==> config.mk <==
export PLATFORM = asap7
export DESIGN_NAME = imem_loadable
export DESIGN_NICKNAME = d
export VERILOG_FILES = /design/src/rtl/imem_pkg.sv /design/src/rtl/imem_array.sv /design/src/rtl/imem_loadable.sv
export SDC_FILE = /design/constraint.sdc
export NUM_CORES = 1
export LEC_CHECK = 0
export BUFFER_PORTS_ARGS = -buffer_cell BUFx3_ASAP7_75t_R
export CAP_MARGIN = 25
export CORE_UTILIZATION = 55
export CORNER = TC
export CTS_CLUSTER_DIAMETER = 8
export CTS_CLUSTER_SIZE = 28
export DETAILED_ROUTE_END_ITERATION = 16
export GPL_TIMING_DRIVEN = 0
export PLACE_DENSITY = 0.73
export SLEW_MARGIN = 20
export SYNTH_ARGS = -nofsm -noshare
export SYNTH_HDL_FRONTEND = slang
export SYNTH_HIERARCHICAL = 1
export SYNTH_MINIMUM_KEEP_SIZE = 0
export SYNTH_SLANG_ARGS = --single-unit
==> constraint.sdc <==
# times in ps, capacitances in fF
create_clock -name clk -period 560 [get_ports clk]
set_clock_uncertainty 20 [all_clocks]
set_input_delay 56 -clock clk [delete_from_list [all_inputs] [get_ports clk]]
set_output_delay 56 -clock clk [all_outputs]
set_load 0.5 [all_outputs]
==> src/rtl/imem_pkg.sv <==
// Shared types and helpers for the loadable instruction memory.
// Optional feature macro: IMEM_PARITY_EN (per-word even parity).
package imem_pkg;

   // Widest instruction word the helper functions accept.
   localparam int MAX_W = 64;

   typedef enum logic [1:0] {
      ST_CLEAR = 2'd0,
      ST_IDLE  = 2'd1,
      ST_LOAD  = 2'd2,
      ST_RUN   = 2'd3
   } state_e;

   // The halt flag is always the most significant instruction bit.
   function automatic int halt_bit(input int iw);
      return iw - 1;
   endfunction

   // NOP encoding: all zeros; callers size-cast to their word width.
   function automatic logic [MAX_W-1:0] nop();
      return '0;
   endfunction

   // Even parity: the returned bit makes the total number of ones even.
   function automatic logic parity(input logic [MAX_W-1:0] w);
      return ^w;
   endfunction

endpackage

==> src/rtl/imem_array.sv <==
// Instruction storage: one synchronous write port, one registered read
// port, no reset on contents so it maps onto block RAM.
module imem_array #(
   parameter int AW    = 6,
   parameter int DW    = 11,
   parameter int DEPTH = 64
) (
   input  logic          clk,
   input  logic          we_i,
   input  logic [AW-1:0] waddr_i,
   input  logic [DW-1:0] wdata_i,
   input  logic          re_i,
   input  logic [AW-1:0] raddr_i,
   output logic [DW-1:0] rdata_o
);

   logic [DW-1:0] mem_q [DEPTH];
   logic [DW-1:0] rdata_q;

   // Write and registered read; read data holds when re_i is low.
   always_ff @(posedge clk) begin
      if (we_i) begin
         mem_q[waddr_i] <= wdata_i;
      end
      if (re_i) begin
         rdata_q <= mem_q[raddr_i];
      end
   end

   assign rdata_o = rdata_q;

endmodule

==> src/rtl/imem_loadable.sv <==
// Run-time loadable instruction memory. After reset the array is cleared
// to NOP, then a program is streamed in over the load port and served over
// a 1-cycle-latency fetch port. Tracks halt bits of fetched words.
// Optional feature macro: IMEM_PARITY_EN (adds load_par_inv / parity_err).
module imem_loadable
   import imem_pkg::*;
#(
   parameter int IW    = 11,
   parameter int AW    = 6,
   parameter int DEPTH = 64
) (
   input  logic          clk,
   input  logic          rst_n,
   input  logic          load_start,
   input  logic          load_valid,
   input  logic [IW-1:0] load_data,
   input  logic          load_last,
   output logic          load_ready,
   output logic          load_ovf,
   input  logic [AW-1:0] pc,
   input  logic          fetch_req,
   output logic [IW-1:0] instr,
   output logic          instr_valid,
   output logic          halt_seen,
   output logic          busy
`ifdef IMEM_PARITY_EN
   ,
   input  logic          load_par_inv,
   output logic          parity_err
`endif
);

   localparam int            HALT_BIT  = halt_bit(IW);
   localparam logic [AW-1:0] LAST_ADDR = AW'(DEPTH - 1);
`ifdef IMEM_PARITY_EN
   localparam int            DW        = IW + 1;
`else
   localparam int            DW        = IW;
`endif

   state_e        state_q, state_d;
   logic [AW-1:0] addr_q, addr_d;        // CLEAR sweep / LOAD write pointer
   logic          ovf_q, ovf_d;
   logic          halt_q, halt_d;        // sticky part of halt_seen
   logic          vld_q;
   logic          nop_sel_q;             // last fetch returns NOP (reset or pc out of range)

   logic          accept;
   logic [AW-1:0] eff_addr;
   logic          rd_en;
   logic          pc_oor;
   logic          halt_now;

   logic          mem_we;
   logic [AW-1:0] mem_waddr;
   logic [DW-1:0] mem_wdata;
   logic [DW-1:0] mem_rdata;

   // A load_start accompanying an accepted word restarts the program at 0.
   assign accept   = (state_q == ST_LOAD) && load_valid;
   assign eff_addr = load_start ? '0 : addr_q;
   // Requests arriving with load_start are dropped; the one before completes.
   assign rd_en    = (state_q == ST_RUN) && fetch_req && !load_start;
   assign pc_oor   = ({1'b0, pc} >= (AW+1)'(DEPTH));

   // Write port mux: CLEAR sweeps NOP, LOAD stores accepted words.
   always_comb begin
      mem_we    = 1'b0;
      mem_waddr = eff_addr;
      mem_wdata = DW'(nop());
      if (state_q == ST_CLEAR) begin
         mem_we    = 1'b1;
         mem_waddr = addr_q;
      end else if (accept) begin
         mem_we    = 1'b1;
`ifdef IMEM_PARITY_EN
         mem_wdata = {parity(MAX_W'(load_data)) ^ load_par_inv, load_data};
`else
         mem_wdata = load_data;
`endif
      end
   end

   imem_array #(
      .AW    (AW),
      .DW    (DW),
      .DEPTH (DEPTH)
   ) u_array (
      .clk     (clk),
      .we_i    (mem_we),
      .waddr_i (mem_waddr),
      .wdata_i (mem_wdata),
      .re_i    (rd_en),
      .raddr_i (pc),
      .rdata_o (mem_rdata)
   );

   assign instr       = nop_sel_q ? '0 : mem_rdata[IW-1:0];
   assign instr_valid = vld_q;
   assign halt_now    = vld_q && instr[HALT_BIT];
   assign halt_seen   = halt_q || halt_now;
   assign load_ovf    = ovf_q;
   assign busy        = (state_q == ST_CLEAR) || (state_q == ST_LOAD);
   assign load_ready  = (state_q == ST_LOAD);

`ifdef IMEM_PARITY_EN
   assign parity_err  = vld_q && !nop_sel_q &&
                        (mem_rdata[IW] != parity(MAX_W'(mem_rdata[IW-1:0])));
`endif

   // Next-state logic for the FSM, write pointer and sticky flags.
   always_comb begin
      state_d = state_q;
      addr_d  = addr_q;
      ovf_d   = ovf_q;
      halt_d  = halt_q || halt_now;
      case (state_q)
         ST_CLEAR: begin
            if (addr_q == LAST_ADDR) begin
               state_d = ST_IDLE;
               addr_d  = '0;
            end else begin
               addr_d  = addr_q + AW'(1);
            end
         end
         ST_IDLE, ST_RUN: begin
            if (load_start) begin
               state_d = ST_LOAD;
               addr_d  = '0;
               ovf_d   = 1'b0;
               halt_d  = 1'b0;
            end
         end
         ST_LOAD: begin
            if (load_start) begin
               addr_d = '0;
               ovf_d  = 1'b0;
               halt_d = 1'b0;
            end
            if (accept) begin
               if (load_last) begin
                  state_d = ST_RUN;
               end else if (eff_addr == LAST_ADDR) begin
                  state_d = ST_RUN;
                  ovf_d   = 1'b1;
               end else begin
                  addr_d  = eff_addr + AW'(1);
               end
            end
         end
         default: state_d = ST_CLEAR;
      endcase
   end

   // State and flag registers; reset restarts the CLEAR sweep.
   always_ff @(posedge clk or negedge rst_n) begin
      if (!rst_n) begin
         state_q   <= ST_CLEAR;
         addr_q    <= '0;
         ovf_q     <= 1'b0;
         halt_q    <= 1'b0;
         vld_q     <= 1'b0;
         nop_sel_q <= 1'b1;
      end else begin
         state_q   <= state_d;
         addr_q    <= addr_d;
         ovf_q     <= ovf_d;
         halt_q    <= halt_d;
         vld_q     <= rd_en;
         if (rd_en) begin
            nop_sel_q <= pc_oor;
         end
      end
   end

endmodule

* After elaboration in Yosys (flattened, before gate mapping)
Memory sizes are Yosys's and may differ from the RTL's. A register that Yosys moved wholly into a read port is not among the register bits. Cells that the tools add are included. W data, S select, Z words.
Storage, ports and cells: bits of input ports 23, flip-flop bits (word level) 12, bits in writable memories 704, word-level logic and storage cells 57, memories 1
Operators by class: add/sub/neg operators 2, mux-type cells 27, eq/ne operators 9, reductions and logical operators 12
Memory list:
- u_array.mem_q | words 64, width 11, rd ports 1, clocked after memory_dff 1, wr ports 1, line imem_array.sv:17 | logic [DW-1:0] mem_q [DEPTH];
Operators by type and width (number):
- $mux W6 | 6
- $mux W11 | 3
- $pmux W6 S3 | 1
- $add A6 B1 Y6 const B | 2
- $eq A6 B6 Y1 const B | 2
- $mux W1 | 10
- $mux W2 | 5
- $pmux W2 S3 | 1
- $eq A2 B2 Y1 const B | 2
- $logic_and A1 B1 Y1 | 4
- $ne A2 B1 Y1 const B | 2
- $reduce_and A4 Y1 | 1
- $ne A3 B2 Y1 const B | 1
- $reduce_or A3 Y1 | 1
- $eq A2 B1 Y1 const B | 1
- $logic_not A2 Y1 | 1
- $logic_or A1 B1 Y1 | 2
- $ne A2 B2 Y1 const B | 1
- $pmux W1 S2 | 1
- $reduce_bool A2 Y1 | 1
- $reduce_or A2 Y1 | 1
- $logic_not A1 Y1 | 1

* Logic depth before layout (Yosys ltp)
Gate-level depths: netlist of the first run.
depth in word-level cells 6, gate-level depth with buffers 11

* Cells and area by module
The synthesis of the first run kept the hierarchy.
By module, submodules not included:
- imem_array | sequential area each 208.494 µm², area an instance 484.945 µm², cells an instance 3893, times used 1
- imem_loadable | sequential area each 4.549 µm², area an instance 13.924 µm², cells an instance 112, times used 1

* Worst setup path before layout of the first run
No wires, ideal clock.
path type reg-to-reg, start point register state_q[1], end point memory u_array.mem_q[10][10], path buffers 2, setup slack 121.9 ps, required time 519.9 ps, stages on the path, launching flop included 11, arrival 397.9 ps, cells stage by stage DFFASRHQNx1 > NAND2x1 > AND2x2 > NOR2x1 > INVx1 > AND2x2 > AND3x1 > BUFx2 > AND4x1 > BUFx2 > AO21x1
RTL lines:
- start, declared | line imem_loadable.sv:41 | state_e state_q, state_d;
- start signal, assigned | line imem_loadable.sv:165 | state_q <= state_d;
- $logic_not A2 Y1 | line imem_loadable.sv:71 | if (state_q == ST_CLEAR) begin
- $mux W6 | line imem_loadable.sv:71
- net mem_waddr[0] | line imem_loadable.sv:55 | logic [AW-1:0] mem_waddr;
- end, declared | line imem_array.sv:17
The timed path passes the listed nets, and every way through them passes these cells.

* Worst setup path after layout of the first run
start point register state_q[1], end point memory u_array.mem_q[10][1]
The elaborated chain is that of the path after synthesis.

==> results of run 1 <==
## kinds of logic after synthesis
| group | count (synthesis) | synth area share, % |
|---|---|---|
| and+or+nand+nor | 1280 | 22.74 |
| AOI/OAI and AO/OA | 1264 | 25.61 |
| buffers and inverters | 733 | 8.931 |
| DFF | 727 | 42.71 |
| other | 1 | 0.008768 |
## sequential cells by signal, indices dropped and copies added (netlist names)
name	flops
u_array/mem_q	704
addr_q	6
u_array/rdata_o	11
halt_q	1
load_ovf	1
instr_valid	1
nop_sel_q	1
state_q	2
## Yosys cell counts (4+ instances only)
library cell  instances  area, um2
DFFHQNx1            715      208.5
NAND2x1             556      48.64
AO21x1              548      47.94
NOR2x1              392      34.29
INVx1               356      15.57
OA211x2             341      39.77
OA21x2              341      34.80
BUFx2               336      24.49
AND3x1              110      9.623
OR4x1                78      7.961
AND2x2               70      6.124
OR3x1                31      2.712
OR2x2                25      2.187
BUFx3                24      2.100
AND4x1               14      1.429
DFFASRHQNx1          12      4.549
BUFx4f                7     0.8165
BUFx6f                7      1.021
OAI22x1               6     0.8748
AOI211x1              5     0.8748
OA33x2                5     0.7290
AO32x1                4     0.4666
OA222x2               4     0.6998
## power by group
group / switching (mW) / internal [mW]
Combinational: 0.361 / 0.315
Clock: 0.636 / 0.630
Sequential: 0.0669 / 1.73
## final timing paths
path,startpoint,end,cells after the start
min,pc[5],u_array/rdata_o[2],4
max in group asynchronous,rst_n,nop_sel_q,6
max reg2reg,state_q[1],u_array/mem_q[10][1],11
min reg2reg,u_array/mem_q[47][2],u_array/mem_q[47][2],2
min in group asynchronous,rst_n,halt_q,6
max,state_q[1],u_array/mem_q[10][1],11
## worst max-delay path: stages, from the launching register on
cell	delay (ps)
DFFASRHQNx1	82
NAND2x1	49
AND2x2	49
NOR2x1	42
INVx1	23
AND2x2	27
AND3x1	25
BUFx2	52
AND4x1	60
BUFx2	52
NOR2x1	18
AO21x1	24
## routing by layer
layer	track usage [%]	vias up	part of all wire, %
M6	0.1075	4	0.43
M4	8.284	527	18
M2	41.41	21330	31
M7	0	-	0.024
M1	-	13511	-
M5	5.135	54	4.5
M3	37.25	3956	46
## layout make-up
cell class	instances	area (um2)	area share [%]
multi-input cells	2544	241.2	45.17
flip-flops and latches	727	213.0	39.89
plain buffers	377	28.99	5.428
clock buffers	55	15.60	2.921
inverters	356	15.57	2.916
well taps	278	8.106	1.518
clock inverters	26	6.823	1.278
repair buffers	50	4.141	0.7754
tie cells	12	0.5249	0.09829
==> results.sh, run 1 <==
export IMPL_outcome="finished, final reports clean"
export IMPL_stdcell_area_um2=534.0
export IMPL_grt_max_degree=28
export IMPL_grt_pass1_vias=32118
export IMPL_wl_per_cell_um=3.795
export IMPL_ant_nets=0
export IMPL_cp_end_kind="register"
export IMPL_grt_pass1_wl_um=22490
export IMPL_worstPathRequired_ps=631
export IMPL_fillCellCount=4846
export IMPL_vdd_drop_max_uv=2890
export IMPL_die_h_um=32.12
export IMPL_coreArea_um2=901.4
export IMPL_fin_ws_ps=15.24
export IMPL_synth_cell_types=36
export IMPL_hpwl_um=11860
export IMPL_drt_pass1_iter_count=5
export IMPL_worst_setup_path_type="reg -> reg"
export IMPL_clock_fmax_ghz=1.836
export IMPL_cts_tree="built"
export IMPL_rrSetupSlack_ps=15
export IMPL_wl_m4_um=3083
export IMPL_nets=4136
export IMPL_maxCapViolations=0
export IMPL_avgViaCountPerCell=8.900
export IMPL_leakagePower_nw=512.3
export IMPL_die_w_um=32.12
export IMPL_min_path_type="in -> reg"
export IMPL_num_vias=39382
export IMPL_portBuffers=34
export IMPL_dp_cells=4328
export IMPL_drv_slew=0
export IMPL_hold_viol=0
export IMPL_htreeDepth=2
export IMPL_synth_cells=4005
export IMPL_io_pins=39
export IMPL_wl_um=16790
export IMPL_whs_ps=9.691
export IMPL_dr_wl_m3_um=7704
export IMPL_rsz0062_at_grt="false"
export IMPL_worst_slew_pin_transition_ps=154.2
export IMPL_p_total_mw=3.742
export IMPL_cts_hold_buf=16
export IMPL_syn_area_um2=498.9
export IMPL_fin_tns_setup_ps=0
export IMPL_start_util_pct=55.34
export IMPL_post_dp_cell_area_um2=510.4
export IMPL_relSlewSlack_pct=51.81
export IMPL_start_kind="register"
export IMPL_cts_made_buffers=45
export IMPL_mostFrequentLayoutCells="715 x DFFHQNx1, 556 x NAND2x1, 548 x AO21x1, 392 x NOR2x1"
export IMPL_finalSetupViolations=0
export IMPL_areaGrowthSynthToFinish_pct=7.047
export IMPL_finalNonFillerCells=4425
export IMPL_grt_usage_pct=18.78
export IMPL_synth_seq_cells=727
export IMPL_remaining_drc_errors=0
export IMPL_place_ws_ps=42.73
export IMPL_seq_area_frac_synth_pct=42.71
export IMPL_rows=111
export IMPL_ctsLongestPathBuffers=3
export IMPL_ys_flop_type="DFFHQNx1"
export IMPL_gp_congestion=0.6852
export IMPL_synth_warning_count=33
export IMPL_avgSynthCellArea_um2=0.1246
export IMPL_final_common_cell="DFFHQNx1"
export IMPL_clock_latency_ps=104
export IMPL_drt_first_iter_violations=1116
export IMPL_cts_sinks=727
export IMPL_die_area_um2=1032
export IMPL_gr_total_overflow=0
export IMPL_fin_util_pct=59.24
export IMPL_postCtsSetupBuffers=0
export IMPL_ctsResizeCount=0
export IMPL_critPathArrivalTime_ps=615
export IMPL_antenna_cells=0
export IMPL_clk_pin_slew_ps=16
export IMPL_drive_gt1_share_pct=31.35
export IMPL_powerDensity_nw_per_um2=7007
export IMPL_clk_root_buffer_cell="BUFx8"
export IMPL_ys_async_sr_fraction_pct=1.651
export IMPL_critPathMaxFanout=10
export IMPL_drt_m2_wl_um=5168
export IMPL_period_minus_slack_ps=544.8
export IMPL_fin_crit_sh_pct=97.28
No activity file was read; power rests on OpenSTA's default activity.
==> run 2: changes to the inputs <==
clock period = 520 ps   (was 560 ps; I/O delays follow)
==> run 2 against run 1 <==
Power is 7.7% higher. Fmax increased by 5.2%. Sequential power grew 8%. Routed wire length hardly changed. Largest cell class unchanged.
==> results.sh, run 2 (synthesis results as in run 1) <==
export IMPL_rr_worst_depth=11
export IMPL_fillCellCount=4844
export IMPL_r2r_start="state_q[1]"
export IMPL_crit_end="u_array/mem_q[12][2]"
export IMPL_gr_total_overflow=0
export IMPL_largest_register="u_array/mem_q"
export IMPL_final_common_cell="DFFHQNx1"
export IMPL_clock_latency_ps=104
export IMPL_mostFrequentLayoutCells="715 x DFFHQNx1, 555 x NAND2x1, 548 x AO21x1, 391 x NOR2x1, 358 x BUFx2"
export IMPL_grt_usage_pct=18.78
export IMPL_min_path_type="in -> reg"
export IMPL_coreArea_um2=901.4
export IMPL_fin_crit_sh_pct=99.60
export IMPL_htreeDepth=2
export IMPL_grt_max_degree=28
export IMPL_hpwl_um=11860
export IMPL_outcome="finished, final reports clean"
export IMPL_start_kind="register"
export IMPL_avgViaCountPerCell=8.877
export IMPL_io_pins=39
export IMPL_finalNonFillerCells=4430
export IMPL_wl_um=16780
export IMPL_clk_root_buffer_cell="BUFx8"
export IMPL_grt_pass1_wl_um=22500
export IMPL_maxCapViolations=0
export IMPL_dp_cells=4328
export IMPL_worstPathRequired_ps=592
export IMPL_place_ws_ps=2.728
export IMPL_worst_setup_path_type="reg -> reg"
export IMPL_rows=111
export IMPL_reg2reg_to="u_array/mem_q[12][2]"
export IMPL_ctsLongestPathBuffers=3
export IMPL_num_vias=39324
export IMPL_die_h_um=32.12
export IMPL_die_w_um=32.12
export IMPL_clock_fmax_ghz=1.931
export IMPL_largest_register_ffs=704
export IMPL_areaGrowthSynthToFinish_pct=7.152
export IMPL_multi_input_area_um2=241.3
export IMPL_clk_pin_slew_ps=16
export IMPL_cp_end_kind="register"
export IMPL_min_delay_path_depth=4
export IMPL_die_area_um2=1032
export IMPL_critPathLaunch="state_q[1]"
export IMPL_relSlewSlack_pct=51.70
export IMPL_leakagePower_nw=513.2
export IMPL_antenna_cells=0
export IMPL_fin_ws_ps=2.093
export IMPL_drive_gt1_share_pct=31.48
export IMPL_cts_tree="built"
export IMPL_finalSetupViolations=0
export IMPL_rsz0062_at_grt="false"
export IMPL_gp_congestion=0.6852
export IMPL_grt_pass1_vias=32166
export IMPL_cts_made_buffers=45
export IMPL_fin_util_pct=59.30
export IMPL_vdd_drop_max_uv=3099
export IMPL_seq_area_um2=213.0
export IMPL_hold_viol=0
export IMPL_powerDensity_nw_per_um2=7537
export IMPL_nets=4141
export IMPL_p_total_mw=4.029
export IMPL_critPathArrivalTime_ps=590
export IMPL_ant_nets=0
export IMPL_remaining_drc_errors=0
export IMPL_worst_slew_pin_transition_ps=154.6
export IMPL_rrSetupSlack_ps=2
export IMPL_critPathMaxFanout=10
export IMPL_portBuffers=34
export IMPL_drt_pass1_iter_count=5
export IMPL_drv_slew=0
export IMPL_drt_first_iter_violations=1149
export IMPL_wl_per_cell_um=3.788
export IMPL_start_util_pct=55.34
export IMPL_fin_tns_setup_ps=0
export IMPL_cts_sinks=727
export IMPL_period_minus_slack_ps=517.9
==> run 2: layer usage <==
metal	vias to the layer above	wire, um	global-route usage (%)
M7	-	9	0
M6	6	71	0.1075
M5	55	730	5.112
M4	512	3102	8.284
M3	3936	7727	37.30
M2	21294	5141	41.41
M1	13521	-	-
==> run 2: through the flow <==
step           hold slack (ps)  cell area, um2
2_1_floorplan            5.332           499.4
3_3_place_gp             34.30           510.4
3_5_place_dp             34.49           510.4
4_1_cts                  1.550           534.3
5_1_grt                  1.688           534.5
6_report                 7.581           534.5
==> run 2: worst max-delay path: stages, from the launching register on <==
cell	delay [ps]
DFFASRHQNx1	80
NAND2x2	34
AND2x2	47
NOR2x1	16
BUFx2	35
INVx1	30
AND3x1	30
BUFx2	50
AND4x1	54
BUFx2	51
NOR2x1	19
AO21x1	24
==> run 2: worst min path at each step <==
stage,endpoint,slack [ps],from
final,instr_valid,8,fetch_req
after global routing,instr_valid,2,fetch_req
after CTS,instr_valid,2,fetch_req
after detailed placement,halt_q,34,rst_n
after global placement,halt_q,34,rst_n
after floorplan,nop_sel_q,5,rst_n
==> run 2: power by group <==
group	total [mW]	leakage [nW]	switching [mW]	internal, mW
clock	1.36	29.2	0.685	0.678
sequential	1.94	155	0.0721	1.87
combinational	0.728	329	0.389	0.339
==> run 2: timing repair <==
| item | 4_1_cts | 5_1_grt |
|---|---|---|
| hold endpoints to repair | 25 | 0 |
| resized for setup | 1 | 2 |
| setup buffers | 0 | 2 |
| hold buffers | 19 | 0 |
| setup endpoints to repair | 18 | 57 |
==> run 2: layout make-up <==
class,instances,share of cell area (%)
Multi-Input combinational cell,2544,45.15
Sequential cell,727,39.85
Buffer,377,5.425
Clock buffer,55,2.918
Inverter,356,2.913
Tap cell,278,1.517
Clock inverter,26,1.276
Timing Repair Buffer,55,0.8483
Tie cell,12,0.09819
==> run 3: changes to the inputs <==
CORE_UTILIZATION = 39   (was 55)
GPL_ROUTABILITY_DRIVEN = 0   (was default)
PLACE_DENSITY = 0.56   (was 0.73)
==> run 3 against run 2 <==
Core utilization down 17 points. Setup slack better by 9.6 ps. Global-route usage down 4.1 points. Critical path depth unchanged. Routed wire length up 8.9%. Die area up 38%. Flip-flop and latch count unchanged. Non-clock buffer count up 1. Critical path type unchanged.
==> results.sh, run 3 (synthesis results as in run 1) <==
export IMPL_outcome="finished, final reports clean"
export IMPL_ant_nets=0
export IMPL_io_pins=39
export IMPL_p_total_mw=4.142
export IMPL_coreArea_um2=1272
export IMPL_num_vias=39411
export IMPL_largest_register="u_array/mem_q"
export IMPL_vdd_drop_max_uv=3619
export IMPL_drv_slew=0
export IMPL_hold_viol=0
export IMPL_portBuffers=34
export IMPL_start_kind="register"
export IMPL_drive_gt1_share_pct=31.59
export IMPL_grt_pass1_vias=31524
export IMPL_grt_usage_pct=14.68
export IMPL_ctsLongestPathBuffers=3
export IMPL_crit_path_max_incr_delay_ps=77
export IMPL_crit_buf_inv=3
export IMPL_clk_pin_slew_ps=18
export IMPL_cts_made_buffers=47
export IMPL_die_area_um2=1426
export IMPL_wl_per_cell_um=4.071
export IMPL_crit_family="simple AND/OR/NAND/NOR gates"
export IMPL_grt_max_degree=29
export IMPL_areaGrowthSynthToFinish_pct=7.850
export IMPL_powerDensity_nw_per_um2=7698
export IMPL_rsz0062_at_grt="false"
export IMPL_place_ws_ps=-5.454
export IMPL_worst_setup_path_type="reg -> reg"
export IMPL_critPathArrivalTime_ps=581
export IMPL_hpwl_um=13060
export IMPL_worst_slew_pin_transition_ps=143.1
export IMPL_cts_sinks=727
export IMPL_htreeDepth=2
export IMPL_relSlewSlack_pct=55.27
export IMPL_rrSetupSlack_ps=12
export IMPL_drt_pass1_iter_count=4
export IMPL_cp_end_kind="register"
export IMPL_fin_util_pct=42.29
export IMPL_largest_register_ffs=704
export IMPL_gr_total_overflow=0
export IMPL_wl_um=18280
export IMPL_drt_first_iter_violations=906
export IMPL_grt_pass1_wl_um=23910
export IMPL_finalSetupViolations=0
export IMPL_clock_latency_ps=110
export IMPL_crit_chain="NAND2x2 -> AND2x2 -> NOR2x1 -> INVx1 -> AND2x2 -> AND3x1 -> BUFx2 -> AND4x1 -> BUFx3 -> NOR2x1 -> AO21x1"
export IMPL_die_h_um=37.77
export IMPL_start_util_pct=39.22
export IMPL_worstPathRequired_ps=593
export IMPL_fin_crit_sh_pct=97.76
export IMPL_rows=132
export IMPL_cts_tree="built"
export IMPL_clock_fmax_ghz=1.967
export IMPL_critPathMaxFanout=10
export IMPL_min_path_type="in -> async"
export IMPL_final_common_cell="DFFHQNx1"
export IMPL_leakagePower_nw=516.6
export IMPL_nets=4144
export IMPL_mostFrequentLayoutCells="715 x DFFHQNx1, 555 x NAND2x1, 548 x AO21x1, 392 x NOR2x1, 356 x BUFx2"
export IMPL_clk_root_buffer_cell="BUFx8"
export IMPL_crit_slowest_cell="DFFASRHQNx1"
export IMPL_period_minus_slack_ps=508.3
export IMPL_antenna_cells=0
export IMPL_remaining_drc_errors=0
export IMPL_avgViaCountPerCell=8.778
export IMPL_fin_ws_ps=11.67
export IMPL_maxCapViolations=0
export IMPL_die_w_um=37.77
## run 3: changes by cell type in the layout (fill, tap and decap cells not counted), moves of 2 or more
cell          delta
INVx8            +3
BUFx16f          +4
CKINVDCx12       +2
INVx5            +3
CKINVDCx6p67     -3
CKINVDCx9p33     +3
BUFx2            -2
CKINVDCx8        -3
## run 3: power breakdown
part | leakage (nW) | total (mW) | switching [mW] | internal (mW)
clock network | 32.4 | 1.47 | 0.734 | 0.736
registers | 155 | 1.94 | 0.0715 | 1.86
logic | 329 | 0.735 | 0.396 | 0.339
## run 3: area by class of cell
class,instances,area (um2)
Inverter,356,15.59
Sequential cell,727,213.0
Buffer,377,29.01
Clock buffer,56,16.66
Clock inverter,31,7.611
Fill cell,6573,734.1
Tap cell,331,9.652
Multi-Input combinational cell,2544,241.3
Timing Repair Buffer,56,4.651
Tie cell,12,0.5249
## run 3: routing by layer
layer	part of all wire [%]	track usage (%)	routed length, um
M2	38	34.63	6919
M6	0.24	0.1335	44
M4	13	5.146	2323
M3	46	28.98	8455
M7	0	0	0
M5	2.9	2.925	534
## run 3: final timing paths
check | start | endpoint | cells after the start
worst max-delay path | state_q[0] | u_array/mem_q[10][7] | 11
worst min-delay path | rst_n | nop_sel_q | 7
worst max register to register | state_q[0] | u_array/mem_q[10][7] | 11
worst min register to register | u_array/mem_q[15][2] | u_array/mem_q[15][2] | 2
max in group asynchronous | rst_n | halt_q | 8
min in group clk | load_start | state_q[1] | 5
## run 3: worst register-to-register path, delay by kind of cell, from the launching register on
kind            cells  stage delay (ps)
buf+inv             3              118
simple gates        7              258
compound gates      1               23
flops               1               77
## run 3: repair_timing
item	4_1_cts	5_1_grt
endpoints found under the setup margin	33	98
hold endpoints to repair	27	0
pin swaps	0	0
gates resized for setup	1	3
setup buffers	0	1
hold buffers	21	0
## run 3: metrics by stage
step	hold slack [ps]	instances	area (um2)	setup TNS [ps]
after floorplan	5.332	4016	499.4	0
after global placement	31.88	4381	512.0	-148.1
after detailed placement	31.94	4381	512.0	-65.17
after CTS	0.5338	4489	537.8	0
after global routing	3.653	4490	538.0	0
final	8.544	4490	538.0	0
